--- src/rtl/adder_share_arbiter_pkg.sv ---
// Shared types and widths for the adder-sharing arbiter.
// Build option ADDER_ARB_LOCK_EN (see adder_share_arbiter.sv) does not change this package.
package adder_share_arbiter_pkg;

    localparam int unsigned ADD_W = 32;

    typedef enum logic [1:0] {
        IDLE = 2'd0,
        EXEC = 2'd1,
        RESP = 2'd2
    } state_t;

    // Registered operand payload handed to the shared adder
    typedef struct packed {
        logic [ADD_W-1:0] a;
        logic [ADD_W-1:0] b;
        logic             cin;
    } add_op_t;

    // Registered result payload returned to the consumer
    typedef struct packed {
        logic             cout;
        logic [ADD_W-1:0] sum;
    } add_res_t;

endpackage

--- src/rtl/adder_share_arbiter_if.sv ---
// Request/response bundle between client units and the adder-sharing arbiter.
// ADDER_ARB_LOCK_EN adds the per-requester req_lock bit.
interface adder_share_arbiter_if #(
    parameter int unsigned NREQ = 4
);
    localparam int unsigned IDW   = $clog2(NREQ);
    localparam int unsigned ADD_W = adder_share_arbiter_pkg::ADD_W;

    logic [NREQ-1:0]       req_valid;
    logic [NREQ-1:0]       req_ready;
    logic [NREQ*ADD_W-1:0] req_a;
    logic [NREQ*ADD_W-1:0] req_b;
    logic [NREQ-1:0]       req_cin;
`ifdef ADDER_ARB_LOCK_EN
    logic [NREQ-1:0]       req_lock;
`endif
    logic                  rsp_valid;
    logic                  rsp_ready;
    logic [IDW-1:0]        rsp_id;
    logic [ADD_W-1:0]      rsp_sum;
    logic                  rsp_cout;
    logic                  busy;

    modport master (
`ifdef ADDER_ARB_LOCK_EN
        output req_lock,
`endif
        output req_valid, req_a, req_b, req_cin, rsp_ready,
        input  req_ready, rsp_valid, rsp_id, rsp_sum, rsp_cout, busy
    );

    modport slave (
`ifdef ADDER_ARB_LOCK_EN
        input  req_lock,
`endif
        input  req_valid, req_a, req_b, req_cin, rsp_ready,
        output req_ready, rsp_valid, rsp_id, rsp_sum, rsp_cout, busy
    );

endinterface

--- src/rtl/adder_share_arbiter_adder.sv ---
// 32-bit ripple-carry adder shared by all requesters.
module ThirtyTwoBitAdder
    import adder_share_arbiter_pkg::*;
(
    input  logic [ADD_W-1:0] a,
    input  logic [ADD_W-1:0] b,
    input  logic             cin,
    output logic [ADD_W-1:0] sum,
    output logic             cout
);

    logic [ADD_W:0] c;

    always_comb begin
        c    = '0;
        sum  = '0;
        c[0] = cin;
        for (int unsigned i = 0; i < ADD_W; i++) begin
            sum[i]   = a[i] ^ b[i] ^ c[i];
            c[i+1]   = (a[i] & b[i]) | (c[i] & (a[i] ^ b[i]));
        end
        cout = c[ADD_W];
    end

endmodule

--- src/rtl/adder_share_arbiter_rr.sv ---
// Combinational round-robin grant: search starts after rr_ptr and wraps.
// With ADDER_ARB_LOCK_EN, a held lock restricts the grant to requester rr_ptr.
module rr_arbiter #(
    parameter int unsigned NREQ = 4,
    parameter int unsigned IDW  = $clog2(NREQ)
) (
    input  logic [NREQ-1:0] req_valid,
    input  logic [IDW-1:0]  rr_ptr,
`ifdef ADDER_ARB_LOCK_EN
    input  logic            lock,
`endif
    output logic [NREQ-1:0] gnt_oh,
    output logic [IDW-1:0]  gnt_idx,
    output logic            gnt_any
);

    logic [NREQ-1:0] scan_oh;
    logic [IDW-1:0]  scan_idx;
    logic            scan_any;
    int unsigned     idx;

    // First valid requester after rr_ptr, modulo NREQ
    always_comb begin
        scan_oh  = '0;
        scan_idx = '0;
        scan_any = 1'b0;
        idx      = 0;
        for (int unsigned k = 1; k <= NREQ; k++) begin
            idx = (32'(rr_ptr) + k) % NREQ;
            if (!scan_any && req_valid[IDW'(idx)]) begin
                scan_oh[IDW'(idx)] = 1'b1;
                scan_idx           = IDW'(idx);
                scan_any           = 1'b1;
            end
        end
    end

`ifdef ADDER_ARB_LOCK_EN
    always_comb begin
        gnt_oh  = '0;
        gnt_idx = rr_ptr;
        gnt_any = 1'b0;
        if (lock) begin
            if (req_valid[rr_ptr]) begin
                gnt_oh[rr_ptr] = 1'b1;
                gnt_any        = 1'b1;
            end
        end else begin
            gnt_oh  = scan_oh;
            gnt_idx = scan_idx;
            gnt_any = scan_any;
        end
    end
`else
    assign gnt_oh  = scan_oh;
    assign gnt_idx = scan_idx;
    assign gnt_any = scan_any;
`endif

endmodule

--- src/rtl/adder_share_arbiter.sv ---
// Round-robin sharing of one ThirtyTwoBitAdder among NREQ requesters (IDLE -> EXEC -> RESP).
// Define ADDER_ARB_LOCK_EN for locked multi-word carry chaining via req_lock.
module adder_share_arbiter
    import adder_share_arbiter_pkg::*;
#(
    parameter int unsigned NREQ = 4
) (
    input  logic                 clk,
    input  logic                 rst,
    adder_share_arbiter_if.slave bus
);

    localparam int unsigned IDW = $clog2(NREQ);

    state_t           state_q, state_d;
    logic [IDW-1:0]   rr_ptr_q, rr_ptr_d;
    add_op_t          op_q, op_d;
    logic [IDW-1:0]   op_id_q, op_id_d;
    add_res_t         rsp_q, rsp_d;
    logic [IDW-1:0]   rsp_id_q, rsp_id_d;
    logic             rsp_valid_q, rsp_valid_d;
    logic             busy_q, busy_d;
`ifdef ADDER_ARB_LOCK_EN
    logic             lock_q, lock_d;
`endif

    logic [NREQ-1:0]  gnt_oh;
    logic [IDW-1:0]   gnt_idx;
    logic             gnt_any;
    logic [ADD_W-1:0] a_arr [NREQ];
    logic [ADD_W-1:0] b_arr [NREQ];
    logic [ADD_W-1:0] add_sum;
    logic             add_cout;

    always_comb begin
        for (int unsigned i = 0; i < NREQ; i++) begin
            a_arr[i] = bus.req_a[ADD_W*i +: ADD_W];
            b_arr[i] = bus.req_b[ADD_W*i +: ADD_W];
        end
    end

    rr_arbiter #(.NREQ(NREQ), .IDW(IDW)) u_rr (
        .req_valid (bus.req_valid),
        .rr_ptr    (rr_ptr_q),
`ifdef ADDER_ARB_LOCK_EN
        .lock      (lock_q),
`endif
        .gnt_oh    (gnt_oh),
        .gnt_idx   (gnt_idx),
        .gnt_any   (gnt_any)
    );

    ThirtyTwoBitAdder u_add (
        .a    (op_q.a),
        .b    (op_q.b),
        .cin  (op_q.cin),
        .sum  (add_sum),
        .cout (add_cout)
    );

    // Grant is only offered while idle and out of reset
    assign bus.req_ready = (state_q == IDLE && !rst) ? gnt_oh : '0;
    assign bus.rsp_valid = rsp_valid_q;
    assign bus.rsp_id    = rsp_id_q;
    assign bus.rsp_sum   = rsp_q.sum;
    assign bus.rsp_cout  = rsp_q.cout;
    assign bus.busy      = busy_q;

    always_comb begin
        state_d     = state_q;
        rr_ptr_d    = rr_ptr_q;
        op_d        = op_q;
        op_id_d     = op_id_q;
        rsp_d       = rsp_q;
        rsp_id_d    = rsp_id_q;
        rsp_valid_d = rsp_valid_q;
`ifdef ADDER_ARB_LOCK_EN
        lock_d      = lock_q;
`endif
        unique case (state_q)
            IDLE: begin
                if (gnt_any) begin
                    op_d.a   = a_arr[gnt_idx];
                    op_d.b   = b_arr[gnt_idx];
`ifdef ADDER_ARB_LOCK_EN
                    // Chained words take the carry of the previous word
                    op_d.cin = lock_q ? rsp_q.cout : bus.req_cin[gnt_idx];
                    lock_d   = bus.req_lock[gnt_idx];
`else
                    op_d.cin = bus.req_cin[gnt_idx];
`endif
                    op_id_d  = gnt_idx;
                    rr_ptr_d = gnt_idx;
                    state_d  = EXEC;
                end
            end
            EXEC: begin
                rsp_d.sum   = add_sum;
                rsp_d.cout  = add_cout;
                rsp_id_d    = op_id_q;
                rsp_valid_d = 1'b1;
                state_d     = RESP;
            end
            RESP: begin
                if (bus.rsp_ready) begin
                    rsp_valid_d = 1'b0;
                    state_d     = IDLE;
                end
            end
            default: state_d = IDLE;
        endcase
        busy_d = (state_d != IDLE);
    end

    always_ff @(posedge clk or posedge rst) begin
        if (rst) begin
            state_q     <= IDLE;
            rr_ptr_q    <= IDW'(NREQ - 1);
            op_q        <= '0;
            op_id_q     <= '0;
            rsp_q       <= '0;
            rsp_id_q    <= '0;
            rsp_valid_q <= 1'b0;
            busy_q      <= 1'b0;
`ifdef ADDER_ARB_LOCK_EN
            lock_q      <= 1'b0;
`endif
        end else begin
            state_q     <= state_d;
            rr_ptr_q    <= rr_ptr_d;
            op_q        <= op_d;
            op_id_q     <= op_id_d;
            rsp_q       <= rsp_d;
            rsp_id_q    <= rsp_id_d;
            rsp_valid_q <= rsp_valid_d;
            busy_q      <= busy_d;
`ifdef ADDER_ARB_LOCK_EN
            lock_q      <= lock_d;
`endif
        end
    end

endmodule

--- src/flat_wrapper.sv ---
// flat-port wrapper written by rule: the top's interface ports become plain ports
module adder_share_arbiter_flat import adder_share_arbiter_pkg::*;
#(
    parameter int unsigned NREQ = 4
)
  (clk, rst, bus_req_valid, bus_req_a, bus_req_b, bus_req_cin, bus_rsp_ready, bus_req_ready, bus_rsp_valid, bus_rsp_id, bus_rsp_sum, bus_rsp_cout, bus_busy);
  adder_share_arbiter_if #(.NREQ(NREQ)) bus_i ();
  input  logic clk;
  input  logic rst;
  input wire logic [$bits(bus_i.req_valid)-1:0] bus_req_valid;
  input wire logic [$bits(bus_i.req_a)-1:0] bus_req_a;
  input wire logic [$bits(bus_i.req_b)-1:0] bus_req_b;
  input wire logic [$bits(bus_i.req_cin)-1:0] bus_req_cin;
  input wire logic [$bits(bus_i.rsp_ready)-1:0] bus_rsp_ready;
  output wire logic [$bits(bus_i.req_ready)-1:0] bus_req_ready;
  output wire logic [$bits(bus_i.rsp_valid)-1:0] bus_rsp_valid;
  output wire logic [$bits(bus_i.rsp_id)-1:0] bus_rsp_id;
  output wire logic [$bits(bus_i.rsp_sum)-1:0] bus_rsp_sum;
  output wire logic [$bits(bus_i.rsp_cout)-1:0] bus_rsp_cout;
  output wire logic [$bits(bus_i.busy)-1:0] bus_busy;
  assign bus_i.req_valid = bus_req_valid;
  assign bus_i.req_a = bus_req_a;
  assign bus_i.req_b = bus_req_b;
  assign bus_i.req_cin = bus_req_cin;
  assign bus_i.rsp_ready = bus_rsp_ready;
  assign bus_req_ready = bus_i.req_ready;
  assign bus_rsp_valid = bus_i.rsp_valid;
  assign bus_rsp_id = bus_i.rsp_id;
  assign bus_rsp_sum = bus_i.rsp_sum;
  assign bus_rsp_cout = bus_i.rsp_cout;
  assign bus_busy = bus_i.busy;
  adder_share_arbiter #(.NREQ(NREQ)) u_core (.clk(clk), .rst(rst), .bus(bus_i));
endmodule
--- config.mk ---
export PLATFORM = ihp-sg13g2
export DESIGN_NAME = adder_share_arbiter_flat
export DESIGN_NICKNAME = d
export VERILOG_FILES = /design/src/rtl/adder_share_arbiter_pkg.sv /design/src/rtl/adder_share_arbiter_if.sv /design/src/rtl/adder_share_arbiter_adder.sv /design/src/rtl/adder_share_arbiter_rr.sv /design/src/rtl/adder_share_arbiter.sv /design/src/flat_wrapper.sv
export SDC_FILE = /design/constraint.sdc
export NUM_CORES = 1
export LEC_CHECK = 0
export BUFFER_PORTS_ARGS = -buffer_cell sg13g2_buf_2
export CORE_ASPECT_RATIO = 1.5
export CORE_MARGIN = 35
export CORE_UTILIZATION = 47
export DETAILED_ROUTE_END_ITERATION = 8
export PLACE_DENSITY = 0.81
export SLEW_MARGIN = 40
export SYNTH_ARGS = -nofsm -noshare
export SYNTH_HDL_FRONTEND = slang
export SYNTH_SLANG_ARGS = --single-unit
--- constraint.sdc ---
create_clock -name clk -period 2.6 [get_ports clk]
set_input_delay 0.52 -clock clk [delete_from_list [all_inputs] [get_ports clk]]
set_output_delay 0.52 -clock clk [all_outputs]
set_load 0.01 [all_outputs]
--- ihp-sg13g2_excerpts/config.mk ---
# Excerpt of ihp-sg13g2/config.mk
# The design's config.mk overrides what is set with ?=.
export DONT_USE_CELLS += \
sg13g2_lgcp_1 \
sg13g2_sighold \
sg13g2_slgcp_1 \
sg13g2_dfrbp_2
export IO_PLACER_V ?= Metal2
export IO_PLACER_H ?= Metal3
export CORE_MARGIN ?= 17.5
export PLACE_DENSITY ?= 0.65
export MIN_ROUTING_LAYER    ?= Metal2
export MAX_ROUTING_LAYER    ?= Metal5
--- ihp-sg13g2_excerpts/tech.lef ---
# Excerpt of ihp-sg13g2/lef/sg13g2_tech.lef
LAYER Metal1
  TYPE ROUTING ;
  DIRECTION HORIZONTAL ;
  PITCH 0.42 ;
  WIDTH 0.16 ;
END Metal1
LAYER Metal2
  TYPE ROUTING ;
  DIRECTION VERTICAL ;
  PITCH 0.48 ;
  WIDTH 0.20 ;
END Metal2
LAYER Metal3
  TYPE ROUTING ;
  DIRECTION HORIZONTAL ;
  PITCH 0.42 ;
  WIDTH 0.20 ;
END Metal3
LAYER Metal4
  TYPE ROUTING ;
  DIRECTION VERTICAL ;
  PITCH 0.48 ;
  WIDTH 0.20 ;
END Metal4
LAYER Metal5
  TYPE ROUTING ;
  DIRECTION HORIZONTAL ;
  PITCH 0.42 ;
  WIDTH 0.20 ;
END Metal5
# Excerpt of ihp-sg13g2/lef/sg13g2_stdcell.lef
SITE CoreSite
  CLASS CORE ;
  SIZE 0.48 BY 3.78 ;
END CoreSite
--- ihp-sg13g2_excerpts/setRC.tcl ---
# Excerpt of ihp-sg13g2/setRC.tcl
# Resistance in kohm and capacitance in pF, per um of wire. Final timing uses extracted values instead.
set_layer_rc -layer Metal2 -resistance 2.53519E-03 -capacitance 1.69121E-04
set_layer_rc -layer Metal3 -resistance 1.54329E-03 -capacitance 1.82832E-04
set_layer_rc -layer Metal4 -resistance 6.31424E-04 -capacitance 1.66454E-04
set_layer_rc -layer Metal5 -resistance 6.84051E-04 -capacitance 8.57431E-05
set_wire_rc -signal -resistance 2.07259E-03 -capacitance 1.73072E-04
set_wire_rc -clock -resistance 2.48603E-03 -capacitance 1.44812E-04
--- ihp-sg13g2_excerpts/cells.lib ---
/* An excerpt, not the whole library; the values are those that the flow read. It holds, for a
   selection of cell families, the type with the most total area after synthesis of the first run.
   Some cells of the worst setup path after synthesis of the first run are included. Some of that
   path's arcs have their delay table, with only the index points near the path's slews and loads.
   Where several tables fit an arc's edges, the slowest sets its delay; tables that set no delay on
   this path are left out. Further tables are examples, with their first few index points only.
   Other cells, attributes and tables are omitted. */
/* ihp-sg13g2/lib/sg13g2_stdcell_typ_1p20V_25C.lib */
library (sg13g2_stdcell_typ_1p20V_25C) {
  delay_model : table_lookup;
  capacitive_load_unit (1,pf);
  leakage_power_unit : "1pW";
  time_unit : "1ns";
  voltage_unit : "1V";
  nom_temperature : 25;
  nom_voltage : 1.2;
  operating_conditions (sg13g2_stdcell_typ_1p20V_25C) {
    process : 1;
    temperature : 25;
    voltage : 1.2;
  }
  power_lut_template (POWER_7x7ds1) {
    variable_1 : input_transition_time;
    variable_2 : total_output_net_capacitance;
  }
  lu_table_template (TIMING_DELAY_7x7ds1) {
    variable_1 : input_net_transition;
    variable_2 : total_output_net_capacitance;
  }
  power_lut_template (passive_POWER_7x1ds1) {
    variable_1 : input_transition_time;
  }
  cell (sg13g2_buf_1) {
    area : 7.2576;
    pin (X) {
      direction : "output";
      function : "A";
      timing () {
        related_pin : "A";
        timing_sense : positive_unate;
        timing_type : combinational;
        cell_rise (TIMING_DELAY_7x7ds1) {
          index_1 ("0.0186, 0.0966, 0.174, 0.3294");
          index_2 ("0.001, 0.0234, 0.039, 0.0648, 0.108, 0.18");
          values ( \
            "0.0497009, 0.115315, 0.158891, 0.230819, 0.350969, 0.551218", \
            "0.0829743, 0.149228, 0.192875, 0.26469, 0.385024, 0.585176", \
            "0.103788, 0.170779, 0.214343, 0.286279, 0.406452, 0.606907", \
            "0.132908, 0.202704, 0.246186, 0.317797, 0.437829, 0.63809" \
          );
        }
      }
    }
    pin (A) {
      direction : "input";
      capacitance : 0.00226339;
      rise_capacitance : 0.00229273;
      fall_capacitance : 0.00223405;
    }
  }
  cell (sg13g2_dfrbpq_1) {
    area : 48.9888;
    cell_leakage_power : 510.516;
    pin (Q) {
      direction : "output";
      function : "IQ";
    }
    pin (CLK) {
      direction : "input";
      capacitance : 0.00276968;
      rise_capacitance : 0.00296935;
      fall_capacitance : 0.00253673;
      internal_power () {
        rise_power (passive_POWER_7x1ds1) {
          index_1 ("0.0186, 0.0966, 0.174");
          values ( \
            "0.0110468, 0.0106605, 0.0106869" \
          );
        }
      }
    }
    pin (D) {
      direction : "input";
      capacitance : 0.00141962;
      rise_capacitance : 0.00140953;
      fall_capacitance : 0.00142972;
    }
    pin (RESET_B) {
      direction : "input";
      capacitance : 0.00508666;
      rise_capacitance : 0.00509659;
      fall_capacitance : 0.00507838;
    }
    ff (IQ,IQN) {
      clear : "RESET_B'";
      clocked_on : "CLK";
      next_state : "D";
    }
  }
  cell (sg13g2_mux4_1) {
    area : 38.1024;
    cell_leakage_power : 464.975;
    pin (X) {
      direction : "output";
      function : "(A0*(!S0*!S1))+(A1*(S0*!S1))+(A2*(!S0*S1))+(A3*(S0*S1))";
      timing () {
        related_pin : "S0";
        timing_sense : negative_unate;
        timing_type : combinational;
        when : "(A2 * !A3 * S1)";
        cell_fall (TIMING_DELAY_7x7ds1) {
          index_1 ("0.3294, 0.6408");
          index_2 ("0.001, 0.0234");
          values ( \
            "0.296848, 0.377372", \
            "0.352369, 0.433161" \
          );
        }
      }
      internal_power () {
        related_pin : "S1";
        rise_power (POWER_7x7ds1) {
          index_1 ("0.0186, 0.0966");
          index_2 ("0.001, 0.0234");
          values ( \
            "0.00743647, 0.00773567", \
            "0.00772987, 0.00809227" \
          );
        }
      }
    }
    pin (A0) {
      direction : "input";
      capacitance : 0.0027824;
      rise_capacitance : 0.00282588;
      fall_capacitance : 0.00273892;
    }
    pin (A1) {
      direction : "input";
      capacitance : 0.00275974;
      rise_capacitance : 0.00280055;
      fall_capacitance : 0.00271894;
    }
    pin (A2) {
      direction : "input";
      capacitance : 0.00278105;
      rise_capacitance : 0.0028228;
      fall_capacitance : 0.0027393;
    }
    pin (A3) {
      direction : "input";
      capacitance : 0.00284281;
      rise_capacitance : 0.00288339;
      fall_capacitance : 0.00280222;
    }
    pin (S0) {
      direction : "input";
      capacitance : 0.00824878;
      rise_capacitance : 0.00983066;
      fall_capacitance : 0.0066669;
    }
    pin (S1) {
      direction : "input";
      capacitance : 0.00501805;
      rise_capacitance : 0.0050733;
      fall_capacitance : 0.0049628;
    }
  }
  cell (sg13g2_nand2_1) {
    area : 7.2576;
    cell_leakage_power : 81.2456;
    pin (Y) {
      direction : "output";
      function : "!(A*B)";
    }
    pin (A) {
      direction : "input";
      capacitance : 0.00288593;
      rise_capacitance : 0.00292764;
      fall_capacitance : 0.00284422;
    }
    pin (B) {
      direction : "input";
      capacitance : 0.00297812;
      rise_capacitance : 0.00309603;
      fall_capacitance : 0.0028602;
    }
  }
  cell (sg13g2_nor2b_1) {
    area : 9.072;
    pin (Y) {
      direction : "output";
      function : "!(A+!B_N)";
      timing () {
        related_pin : "B_N";
        timing_sense : positive_unate;
        timing_type : combinational;
        cell_rise (TIMING_DELAY_7x7ds1) {
          index_1 ("0.0966, 0.174, 0.3294");
          index_2 ("0.001, 0.0234, 0.039");
          values ( \
            "0.105429, 0.236985, 0.327056", \
            "0.126989, 0.258726, 0.348764", \
            "0.15766, 0.290193, 0.380441" \
          );
        }
      }
    }
    pin (A) {
      direction : "input";
      capacitance : 0.00292348;
      rise_capacitance : 0.00299738;
      fall_capacitance : 0.00284958;
    }
    pin (B_N) {
      direction : "input";
      capacitance : 0.00226593;
      rise_capacitance : 0.00229613;
      fall_capacitance : 0.00223574;
    }
  }
  cell (sg13g2_o21ai_1) {
    area : 9.072;
    cell_leakage_power : 126.64;
    pin (Y) {
      direction : "output";
      function : "!((A1+A2)*B1)";
      timing () {
        related_pin : "B1";
        timing_sense : negative_unate;
        timing_type : combinational;
        when : "(!A1 * A2)";
        cell_rise (TIMING_DELAY_7x7ds1) {
          index_1 ("0.0186, 0.0966");
          index_2 ("0.001, 0.0234");
          values ( \
            "0.0262113, 0.103863", \
            "0.049992, 0.147256" \
          );
        }
      }
    }
    pin (A1) {
      direction : "input";
      capacitance : 0.00337155;
      rise_capacitance : 0.00346418;
      fall_capacitance : 0.00327892;
    }
    pin (A2) {
      direction : "input";
      capacitance : 0.0033406;
      rise_capacitance : 0.00352754;
      fall_capacitance : 0.00315366;
    }
    pin (B1) {
      direction : "input";
      capacitance : 0.00320963;
      rise_capacitance : 0.00329962;
      fall_capacitance : 0.00311964;
    }
  }
  cell (sg13g2_xnor2_1) {
    area : 14.5152;
    cell_leakage_power : 194.767;
    pin (Y) {
      direction : "output";
      function : "!(A^B)";
    }
    pin (A) {
      direction : "input";
      capacitance : 0.00562179;
      rise_capacitance : 0.00565498;
      fall_capacitance : 0.0055886;
    }
    pin (B) {
      direction : "input";
      capacitance : 0.00508831;
      rise_capacitance : 0.00510961;
      fall_capacitance : 0.00506701;
    }
  }
}
-- Use of the excerpt's cells after synthesis of the first run
- instances and area (cell ; count ; area (µm²)):
    dfrbpq_1 ; 108 ; 5290.8
    mux4_1 ; 65 ; 2476.7
    xnor2_1 ; 53 ; 769.3
    o21ai_1 ; 79 ; 716.7
    nand2_1 ; 79 ; 573.4
    buf_1 ; 49 ; 355.6
    nor2b_1 ; 6 ; 54.4
    types not in the excerpt (29) ; 290 ; 3534.1
    total ; 729 ; 13771.0

-- Worst setup path after synthesis of the first run, arc by arc
OpenSTA, ideal clock, no wires.
- kind: input-to-reg
- input arrival: 0.5200 ns
- arcs (cell ; pins ; transitions ; input slew (ns) ; fanout ; load capacitance (pF) ; cell delay (ns)):
    buf_1 ; A -> X ; rise -> rise ; 0.0000 ; 8 ; 0.0230 ; 0.1061
    nor2b_1 ; B_N -> Y ; rise -> rise ; 0.1020 ; 2 ; 0.0061 ; 0.1369
    a22oi_1 ; A2 -> Y ; rise -> fall ; 0.0695 ; 1 ; 0.0031 ; 0.0775
    o21ai_1 ; B1 -> Y ; fall -> rise ; 0.0623 ; 1 ; 0.0023 ; 0.0446
    buf_1 ; A -> X ; rise -> rise ; 0.0639 ; 3 ; 0.0069 ; 0.0864
    buf_1 ; A -> X ; rise -> rise ; 0.0396 ; 10 ; 0.0682 ; 0.2493
    buf_1 ; A -> X ; rise -> rise ; 0.2843 ; 10 ; 0.0983 ; 0.4018
    mux4_1 ; S0 -> X ; rise -> fall ; 0.4065 ; 1 ; 0.0028 ; 0.3172
    mux2_1 ; A1 -> X ; fall -> fall ; 0.0461 ; 1 ; 0.0014 ; 0.1096
- data arrival time: 2.0494 ns
- data required time: 2.4778 ns
- setup slack: 0.4284 ns

==> results by group, run 1 <==
Worst setup path
  – Critical path startpoint category: flip-flop
  – Data required, critical path: 2.78 ns
  – Critical path's top delay family: compound AO/OA/AOI/OAI gates
  – Setup Crit Path Kind: reg2reg
  – Slowest library cell on the worst path: or4_1
  – CP endpoint kind: flip-flop
  – Crit Path Max Fanout: 6
  – Critical-path cell list: nand2_1 > nand3_1 > o21ai_1 > a221oi_1 > o21ai_1 > nand4_1 > nor3_2 > a221oi_1 > or4_1 > a221oi_1 > or3_1 > xnor2_1 > o21ai_1
  – Flop2flop setup slack: 0.24 ns
  – Critical Path AT: 2.54 ns
  – Max incr delay on CP: 0.26 ns
  – Worst path bufs/invs: 0

Pwr
  – P per Cell Area: 624 nW/um2
  – LEAKAGE: 834 nW
  – Pwr Total: 10.7 mW
  – VDD IR-drop max: 6630 uV

GRT
  – Largest net degree at the start of global routing: 17
  – GRT overflow: 0
  – Initial antenna violation count: 0
  – GRT Overall Usage: 0.0866
  – Vias in the first global route: 6,652
  – First-pass GRT wire length: 54,900 um

Drt
  – Metal4 Wirelength: 1620 um
  – TritonRoute pass-1 iters: 5
  – Routed Wire Length: 40,000 um
  – DR WL Metal3: 15,400 um
  – ANT nets after route: 0
  – Via density: 6.39
  – Drt drc: 0
  – Routed len/inst: 37.5 um
  – Via Count: 6,814
  – Starting DRC count in detailed routing: 478
  – Length of routed wiring on Metal2: 23,000 um

STA
  – Tcrit/Tclk final: 0.909
  – Fin. max-slew vios: 0
  – Final Hold Vio Count: 0
  – FMAX: 423 MHz
  – Minimum clock period: 2.36 ns
  – Fin Clk Skew: 0.00547 ns
  – Worst Slack Setup Final: 0.236 ns
  – Final count of negative-setup-slack endpoints: 0
  – Worst-Margin Slew: 0.382 ns
  – Max-fanout violation count: 1
  – Slew headroom: 0.848

Placed design
  – Detailed-placement wirelength estimate: 34,600 um
  – I/O Buffers: 307
  – Post-DP Area: 16,300 um2
  – Dpl ws: 0.203 ns
  – Inst Count DP: 1,033
  – Routability cong.: 0.570

Floorplanning
  – Die footprint: 58,700 um2
  – Initial Util: 0.483
  – # IOs: 308
  – Die Span Y: 280 um
  – Die extent in x: 210 um
  – Core ar.: 28,500 um2
  – Well Taps: 0
  – Site Rows: 54

Layout
  – Post-layout util: 0.602
  – Final Instance Area: 17,200 um2
  – Non-filler cells, final: 1,066
  – Layout cell share with drive strength beyond 1: 0.323
  – Nets: 1,331
  – Antenna fix cells: 0
  – Area added between synthesis and finish: 24.6%

CTS
  – TritonCTS clock tree: built
  – Clock Latency Late Sink: 0.30 ns
  – Max Root-Sink Buffers: 2
  – Total clock buffers created by CTS: 17
  – Root buf cell: buf_8
  – Hold_buf cts: 0
  – Clk sink count: 108
  – H-tree depth: 4
  – Clk slew on worst S/H paths: 0.03 ns

Yosys
  – Yosys top cell by area: dfrbpq_1
  – Synth cell count leaders: 108 x dfrbpq_1, 79 x nand2_1, 79 x o21ai_1, 65 x mux4_1, 63 x mux2_1
  – Synth Cell Area: 13,800 um2
  – Main synth FF type: dfrbpq_1
  – Dominant cells by area after synthesis: dfrbpq_1 38%, mux4_1 18%, mux2_1 8.3%, xnor2_1 5.6%, o21ai_1 5.2%
  – Post-synthesis sequential area ratio: 0.384
  – Yosys reg bits: 108
  – Top-count cell post-synth: dfrbpq_1
  – Yosys cell types: 36
  – Syn Area/Cell: 18.9 um2
  – Top-area cell type share of the netlist area: 0.384
  – Ys Warns: 1
  – Mapped Nets: 996
  – Synth Instances: 729

Status
  – Violated checks: fanout limit
  – Outcome: complete, but fails checks

Flow run
  – Max-cap violations: 0

Hold path
  – Min-delay worst type: reg2reg
routing by layer:
layer / global-route usage / vias to the layer above / share of wire
Metal1: - / 3454 / -
Metal2: 0.238 / 3162 / 0.57
Metal3: 0.118 / 196 / 0.38
Metal4: 0.00515 / 2 / 0.041
Metal5: 0 / - / 0.00017
power by group:
group,switching (mW),total (mW),internal [mW]
Clock,0.465,1.39,0.925
Sequential,0.593,4.08,3.49
Combinational,2.46,5.24,2.78
Total,3.52,10.7,7.19
layout make-up:
type | instances | area [um2]
flip-flops and latches | 108 | 5290
inverters | 20 | 109
multi-input cells | 528 | 7580
clock inverters | 4 | 21.8
repair buffers | 389 | 3410
clock buffers | 17 | 749
fillers | 1481 | 11300
sequential cells by signal, indices dropped and copies added, names as in the netlist:
signal	flops
u_core.op_q	65
u_core.bus.rsp_sum	32
u_core.bus.rsp_id	2
u_core.op_id_q	2
u_core.rr_ptr_q	2
u_core.state_q	2
u_core.bus.busy	1
u_core.bus.rsp_cout	1
u_core.bus.rsp_valid	1
worst register-to-register path, stage by stage (launching register included):
cell	delay [ns]
dfrbpq_1	0.22
nand2_1	0.06
nand3_1	0.09
o21ai_1	0.24
a221oi_1	0.20
o21ai_1	0.13
nand4_1	0.14
nor3_2	0.20
a221oi_1	0.16
or4_1	0.26
a221oi_1	0.21
or3_1	0.17
xnor2_1	0.10
o21ai_1	0.06
path summary, 6_finish.rpt:
kind,start,endpoint,cells past startpoint
worst max register to register,u_core.op_q[35],u_core.bus.rsp_sum[30],13
min in group asynchronous,rst,u_core.bus.rsp_sum[1],3
worst max-delay path,u_core.op_q[35],u_core.bus.rsp_sum[30],13
max in group asynchronous,rst,u_core.op_q[25],5
worst min-delay path,u_core.bus.rsp_sum[13],u_core.bus.rsp_sum[13],2
worst min register to register,u_core.bus.rsp_sum[13],u_core.bus.rsp_sum[13],2
through the flow:
stage	setup TNS, ns	hold WS (ns)
2_1_floorplan	0	0.281
6_report	0	0.279
3_5_place_dp	0	0.275
5_1_grt	-0.00834	0.292
4_1_cts	0	0.284
3_3_place_gp	0	0.272
cell families after synthesis:
| group | synth area share |
|---|---|
| AO/OA/AOI/OAI | 0.0988 |
| XOR/XNOR | 0.0664 |
| buffers and inverters | 0.0651 |
| flip-flops | 0.384 |
| multiplexers | 0.264 |
| AND/OR/NAND/NOR | 0.121 |
cells in the final DEF (no fill, tap or decap), types with 3 or more instances in the layout:
master    synthesis  final
a21o_1            6      6
a21oi_1          31     31
a221oi_1         11     11
a22oi_1           9      9
and2_1           12     12
and3_1            4      4
buf_1            49     72
buf_16            0     16
buf_2             3    315
dfrbpq_1        108    108
inv_1            20     24
mux2_1           63     63
mux4_1           65     65
nand2_1          79     79
nand2_2           3      3
nand2b_1          7      7
nand3_1           9      9
nand4_1           8      8
nor2_1           36     36
nor2b_1           6      6
nor3_1           14     14
o21ai_1          79     79
or2_1             9      9
xnor2_1          53     53
xor2_1           10     10
repair_timing:
action | in CTS | in global routing
hold endpoints to repair | 0 | 0
setup endpoints to repair | 0 | 3
setup buffers | 0 | 12
gates resized for setup | 0 | 0
Note: power is estimated with default switching activity, not from simulation.
==> run 2, diff against run 1 <==
--- a/config.mk
+++ b/config.mk
@@ -8,10 +8,10 @@
 export BUFFER_PORTS_ARGS = -buffer_cell sg13g2_buf_2
 export CORE_ASPECT_RATIO = 1.5
 export CORE_MARGIN = 35
-export CORE_UTILIZATION = 47
+export CORE_UTILIZATION = 55
 export DETAILED_ROUTE_END_ITERATION = 8
-export PLACE_DENSITY = 0.81
-export SLEW_MARGIN = 40
+export PLACE_DENSITY = 0.89
+export SLEW_MARGIN = 20
 export SYNTH_ARGS = -nofsm -noshare
 export SYNTH_HDL_FRONTEND = slang
 export SYNTH_SLANG_ARGS = --single-unit
==> constraint.sdc (replaced) <==
create_clock -name clk -period 3 [get_ports clk]
set_input_delay 0.3 -clock clk [delete_from_list [all_inputs] [get_ports clk]]
set_output_delay 0.3 -clock clk [all_outputs]
set_load 0.01 [all_outputs]
==> results by group, run 2 (same netlist as run 1, synthesis figures left out) <==
Pwr
  – Pint: 6.18 mW (-14%)
  – LEAKAGE: 600 nW (-28%)
  – Switch share: 0.327 (-0.00162)
  – Sequential power share: 0.385 (+0.004)
  – P per Cell Area: 540 nW/um2 (-14%)
  – VDD IR-drop max: 13,500 uV (+100%)
  – Clock power frac: 0.132 (+0.002)
  – Net Switching: 3.01 mW (-15%)
  – Combinational share of power: 0.484 (-0.005)

Worst setup path
  – Critical path startpoint category: flip-flop
  – CP endpoint kind: flip-flop
  – Crit Path Max Fanout: 8 (+2)
  – Reg2Reg Depth: 13 (unchanged)
  – Setup Crit Path Kind: reg2reg
  – Data required, critical path: 3.17 ns (+0.39 ns)
  – Reg2reg start: u_core.op_q[35]
  – Critical Path AT: 2.79 ns (+0.25 ns)
  – Flop2flop setup slack: 0.39 ns (+0.15 ns)
  – RR Endpoint: u_core.bus.rsp_cout

Placed design
  – Routability cong.: 0.580 (+1.8%)
  – I/O Buffers: 307 (unchanged)
  – Detailed-placement wirelength estimate: 33,400 um (-3.4%)

CTS
  – Hold_buf cts: 0 (unchanged)
  – Total clock buffers created by CTS: 17 (unchanged)
  – Clk sink count: 108 (unchanged)
  – H-tree depth: 4 (unchanged)
  – Clk slew on worst S/H paths: 0.03 ns (about the same)
  – Max Root-Sink Buffers: 2 (unchanged)
  – Root buf cell: buf_8
  – Cts repair resizes: 0 (unchanged)
  – Post-CTS Setup Bufs: 0 (unchanged)
  – Clock Latency Late Sink: 0.30 ns (about the same)
  – TritonCTS clock tree: built

STA
  – FMAX: 383 MHz (-9.6%)
  – Final count of negative-setup-slack endpoints: 0 (unchanged)
  – Fin Clk Skew: 0.00988 ns (+0.00441 ns)
  – Minimum clock period: 2.61 ns (+0.250 ns)
  – Fin. max-slew vios: 0 (unchanged)
  – Slew headroom: 0.770 (-0.0775)
  – Setup TNS: 0 ns (unchanged)
  – Max-fanout violation count: 1 (unchanged)
  – RSZ-0062 raised after global routing: no
  – Tcrit/Tclk final: 0.871 (-0.0379)
  – Final Hold Vio Count: 0 (unchanged)
  – Worst-Margin Slew: 0.576 ns (+0.194 ns)

Floorplanning
  – Die Span Y: 264 um (-5.7%)
  – Die footprint: 52,500 um2 (-10%)
  – Initial Util: 0.564 (+0.0813)
  – Site Rows: 50 (-7.4%)
  – Die extent in x: 199 um (-5.0%)
  – Core ar.: 24,400 um2 (-14%)
  – # IOs: 308 (unchanged)
  – Well Taps: 0 (unchanged)

Flow run
  – Max-cap violations: 0 (unchanged)

Status
  – Outcome: complete, but fails checks
  – Violated checks: fanout limit

GRT
  – Vias in the first global route: 6,748 (+1.4%)
  – GRT overflow: 0 (unchanged)
  – First-pass GRT wire length: 54,200 um (-1.2%)
  – GRT Overall Usage: 0.0956 (+0.00900)
  – Initial antenna violation count: 0 (unchanged)
  – Largest net degree at the start of global routing: 17 (unchanged)

Drt
  – Via density: 6.44 (+0.72%)
  – TritonRoute pass-1 iters: 5 (unchanged)
  – Routed len/inst: 36.9 um (-1.7%)
  – Drt drc: 0 (unchanged)
  – ANT nets after route: 0 (unchanged)
  – Routed Wire Length: 38,600 um (-3.5%)
  – Starting DRC count in detailed routing: 481 (+0.63%)
  – Via Count: 6,741 (-1.1%)

Layout
  – Max FFs per register: 65 (unchanged)
  – Biggest register: u_core.op_q
  – Commonest non-fill, non-tap cell in the layout: buf_2
  – Post-layout util: 0.697 (+0.0955)
  – Filler cells: 1,094 (-26%)
  – Layout cell share with drive strength beyond 1: 0.329 (+0.00586)
  – Nets: 1,312 (-1.4%)
  – Antenna fix cells: 0 (unchanged)
  – Area added between synthesis and finish: 23.6%
  – Most frequent cells in the layout: 316 x buf_2, 108 x dfrbpq_1, 79 x nand2_1, 79 x o21ai_1, 65 x mux4_1

Hold path
  – WHS Endpoint: u_core.state_q[1]
  – Hold Crit Start: bus_rsp_ready
  – Hold path depth: 2 (unchanged)
  – Min-delay worst type: in2reg
-- run 2: power groups by stage --
stage	clock [mW]	combinational [mW]	sequential (mW)
after CTS	1.23	4.46	3.53
after global placement	0	4.34	3.51
after global routing	1.27	4.85	3.61
after floorplan	0	3.79	3.33
final	1.21	4.44	3.53
after detailed placement	0	4.43	3.54
-- run 2: through the flow --
step | cells | hold WS (ns) | setup slack (ns) | total power [mW] | area, um2
4_1_cts | 1047 | 0.175 | 0.400 | 9.22 | 17000
3_3_place_gp | 1026 | 0.271 | 0.532 | 7.85 | 16200
6_report | 1047 | 0.187 | 0.386 | 9.19 | 17000
2_1_floorplan | 729 | 0.281 | 0.637 | 7.12 | 13800
3_5_place_dp | 1026 | 0.275 | 0.415 | 7.97 | 16200
5_1_grt | 1047 | 0.185 | 0.0987 | 9.74 | 17000
-- run 2: critical path, cell delays in order, from the launching register on --
cell and delay (ns):
dfrbpq_1 0.22, nand2_1 0.06, nand3_1 0.09, o21ai_1 0.35, a221oi_1 0.25, o21ai_1 0.14
nand4_1 0.14, nor3_2 0.24, a221oi_1 0.18, or4_1 0.28, a221oi_1 0.20, nor3_2 0.10
a221oi_1 0.16, o21ai_1 0.08
-- run 2: layout make-up --
class	instances	area (um2)	share of cell area
Clock buffer	17	749	0.0440
Timing Repair Buffer	370	3270	0.192
Sequential cell	108	5290	0.311
Inverter	20	109	0.00640
Multi-Input combinational cell	528	7580	0.446
Clock inverter	4	21.8	0.00128
-- run 2: worst max-delay path by stage --
stage | startpoint | endpoint | slack, ns | cells after the start
after floorplan | rst | u_core.bus.busy | 0.64 | 1
final | u_core.op_q[35] | u_core.bus.rsp_cout | 0.39 | 13
after global placement | u_core.op_q[35] | u_core.bus.rsp_sum[30] | 0.53 | 13
after CTS | u_core.op_q[35] | u_core.bus.rsp_cout | 0.40 | 13
after global routing | u_core.op_q[34] | u_core.bus.rsp_cout | 0.1 | 13
after detailed placement | u_core.op_q[35] | u_core.bus.rsp_cout | 0.42 | 13
-- run 2: metal layers --
metal,wire length (um),global-route usage,part of all wire,vias up
Metal5,0,0,0,-
Metal4,1920,0.00735,0.050,0
Metal3,14800,0.130,0.38,231
Metal2,21900,0.260,0.57,3098
Metal1,-,-,-,3412
==> run 3, diff against run 2 <==
--- a/config.mk
+++ b/config.mk
@@ -14,4 +14,5 @@
 export SLEW_MARGIN = 20
 export SYNTH_ARGS = -nofsm -noshare
 export SYNTH_HDL_FRONTEND = slang
+export SYNTH_HIERARCHICAL = 1
 export SYNTH_SLANG_ARGS = --single-unit
==> results by group, run 3 <==
Floorplanning
  – # IOs: 308 (unchanged)
  – Die Span Y: 264 um (+0.17%)
  – Initial Util: 0.567 (+0.00268)
  – Site Rows: 50 (unchanged)
  – Well Taps: 0 (unchanged)
  – Core ar.: 24,400 um2 (unchanged)
  – Die footprint: 52,700 um2 (+0.33%)
  – Die extent in x: 200 um (+0.15%)

Worst setup path
  – Data required, critical path: 3.18 ns (about the same)
  – Crit. path cell count: 13 (unchanged)
  – Critical Path Most Common Cell: o21ai_1
  – Worst path bufs/invs: 0 (unchanged)
  – Slowest library cell on the worst path: a221oi_1
  – Reg2Reg Depth: 13 (unchanged)
  – Critical path startpoint category: flip-flop
  – Crit Path Max Fanout: 5 (-3)
  – Critical-path cell list: a21oi_2 > o21ai_1 > and4_1 > o21ai_1 > and3_1 > a21oi_2 > a22oi_1 > nor3_1 > o21ai_1 > a221oi_1 > nor4_1 > nor4_1 > mux2_1
  – Critical path's top delay family: compound AO/OA/AOI/OAI gates
  – Max incr delay on CP: 0.25 ns (-0.10 ns)
  – CP endpoint kind: flip-flop
  – Critical Path AT: 2.42 ns (-0.37 ns)
  – Setup Crit Path Kind: reg2reg

STA
  – Setup TNS: 0 ns (unchanged)
  – Tcrit/Tclk final: 0.746 (-0.125)
  – Minimum clock period: 2.24 ns (-0.375 ns)
  – FMAX: 447 MHz (+17%)
  – Slew headroom: 0.670 (-0.0998)
  – Fin. max-slew vios: 0 (unchanged)
  – RSZ-0062 raised after global routing: no
  – Final count of negative-setup-slack endpoints: 0 (unchanged)
  – Worst-Margin Slew: 0.826 ns (+0.250 ns)
  – Final Hold Vio Count: 0 (unchanged)
  – Max-fanout violation count: 1 (unchanged)
  – Worst Slack Setup Final: 0.761 ns (+0.375 ns)
  – Fin Clk Skew: 0.00725 ns (-0.00263 ns)

Layout
  – Biggest register: u_core/op_q
  – Multi-input gate area: 7630 um2 (+0.62%)
  – Max FFs per register: 65 (unchanged)
  – Nets: 1,270 (-3.2%)
  – Post-layout util: 0.700 (+0.00282)
  – Reg area: 5290 um2 (unchanged)
  – Area added between synthesis and finish: 23.5% (about the same)
  – Final Instance Area: 17,100 um2 (+0.40%)
  – Filler cells: 1,056 (-3.5%)
  – Layout cell share with drive strength beyond 1: 0.340 (+0.0117)
  – Antenna fix cells: 0 (unchanged)
  – Commonest non-fill, non-tap cell in the layout: buf_2
  – Most frequent cells in the layout: 314 x buf_2, 108 x dfrbpq_1, 104 x mux2_1

Yosys
  – Yosys top cell by area: dfrbpq_1
  – Synth Instances: 652 (-11%)
  – Synth cell count leaders: 108 x dfrbpq_1, 104 x mux2_1, 65 x mux4_1, 44 x xnor2_1, 42 x nor2_1
  – Main synth FF type: dfrbpq_1
  – Yosys cell types: 37 (+2.8%)
  – Post-synthesis sequential area ratio: 0.382 (-0.00182)
  – Ys Warns: 6 (+5)
  – Yosys reg bits: 108 (unchanged)
  – Synth Cell Area: 13,800 um2 (+0.47%)
  – Dominant cells by area after synthesis: dfrbpq_1 38%, mux4_1 18%, mux2_1 14%, xnor2_1 4.6%, buf_8 2.6%
  – Top-count cell post-synth: dfrbpq_1
  – Syn Area/Cell: 21.2 um2 (+12%)
  – Top-area cell type share of the netlist area: 0.382 (-0.00182)
  – Mapped Nets: 919 (-7.7%)

Placed design
  – Routability cong.: 0.619 (+6.6%)
  – Post-DP Area: 16,300 um2 (+0.42%)
  – Dpl ws: 0.728 ns (+0.313 ns)
  – Detailed-placement wirelength estimate: 32,400 um (-3.1%)
  – I/O Buffers: 307 (unchanged)

CTS
  – Post-CTS Setup Bufs: 0 (unchanged)
  – Hold_buf cts: 0 (unchanged)
  – Max Root-Sink Buffers: 2 (unchanged)
  – Clk sink count: 108 (unchanged)
  – Clk slew on worst S/H paths: 0.03 ns (about the same)
  – Total clock buffers created by CTS: 17 (unchanged)
  – H-tree depth: 4 (unchanged)
  – TritonCTS clock tree: built
  – Cts repair resizes: 0 (unchanged)
  – Clock Latency Late Sink: 0.30 ns (about the same)
  – Root buf cell: buf_8

Drt
  – Metal4 Wirelength: 1350 um (-30%)
  – DR WL Metal3: 16,400 um (+11%)
  – Length of routed wiring on Metal2: 20,000 um (-8.8%)
  – Routed Wire Length: 37,700 um (-2.4%)
  – TritonRoute pass-1 iters: 4 (-1)
  – Drt drc: 0 (unchanged)
  – ANT nets after route: 0 (unchanged)
  – Top layer in use: Metal4
  – Routed len/inst: 37.5 um (+1.7%)
  – Starting DRC count in detailed routing: 362 (-25%)
  – Via Count: 6,421 (-4.7%)
  – Via density: 6.39 (-0.77%)

GRT
  – Vias in the first global route: 6,506 (-3.6%)
  – First-pass GRT wire length: 52,500 um (-3.1%)
  – GRT Overall Usage: 0.0922 (-0.00341)
  – GRT overflow: 0 (unchanged)
  – Initial antenna violation count: 0 (unchanged)
  – Largest net degree at the start of global routing: 17 (unchanged)

Pwr
  – Pwr Total: 9.41 mW (+2.5%)
  – VDD IR-drop max: 6320 uV (-53%)
  – LEAKAGE: 601 nW (+0.12%)
  – P per Cell Area: 551 nW/um2 (+2.1%)

Status
  – Violated checks: fanout limit
  – Outcome: complete, but fails checks

Hold path
  – Min-delay worst type: in2reg
  – Hold path depth: 2 (unchanged)

Flow run
  – Max-cap violations: 0 (unchanged)
[run 3: path summary, 6_finish.rpt]
kind                                 startpoint                    end  slack [ns]
max in group asynchronous                   rst  u_core/bus.rsp_sum[0]        1.91
hold / removal                    bus_rsp_ready      u_core/state_q[1]        0.17
setup reg to reg                 u_core/op_q[1]    u_core/bus.rsp_cout        0.76
hold reg to reg            u_core/bus.rsp_valid   u_core/bus.rsp_valid        0.31
setup / recovery                 u_core/op_q[1]    u_core/bus.rsp_cout        0.76
min in group asynchronous                   rst      u_core/state_q[1]        0.31
[run 3: where the power goes]
part	switching, mW	internal, mW	total (mW)
clock network	0.404	0.802	1.21
registers	0.492	3.05	3.54
logic	2.06	2.61	4.67
total	2.96	6.46	9.41
[run 3: metrics by stage]
| stage | std cells | hold slack [ns] |
|---|---|---|
| 6_report | 1005 | 0.167 |
| 3_5_place_dp | 984 | 0.306 |
| 4_1_cts | 1005 | 0.143 |
| 5_1_grt | 1005 | 0.136 |
| 3_3_place_gp | 984 | 0.294 |
| 2_1_floorplan | 652 | 0.297 |
[run 3: kinds of logic (layout without fill, tap and decap cells)]
family	Yosys count	in the layout	synth area share
AOI/OAI and AO/OA	89	89	0.0656
xor gates and xnor gates	62	62	0.0650
buffers and inverters	65	418	0.0661
DFF	108	108	0.382
muxes	170	170	0.317
and+or+nand+nor	158	158	0.104
[run 3: routing by layer]
layer,up-vias,GRT usage
Metal1,3282,-
Metal2,2948,0.233
Metal3,191,0.142
Metal4,0,0.00366
Metal5,-,0
[run 3: area by class of cell]
class	count	share of cell area
Timing Repair Buffer	367	0.189
Clock buffer	17	0.0438
Clock inverter	4	0.00127
Multi-Input combinational cell	479	0.447
Inverter	30	0.00956
Sequential cell	108	0.310
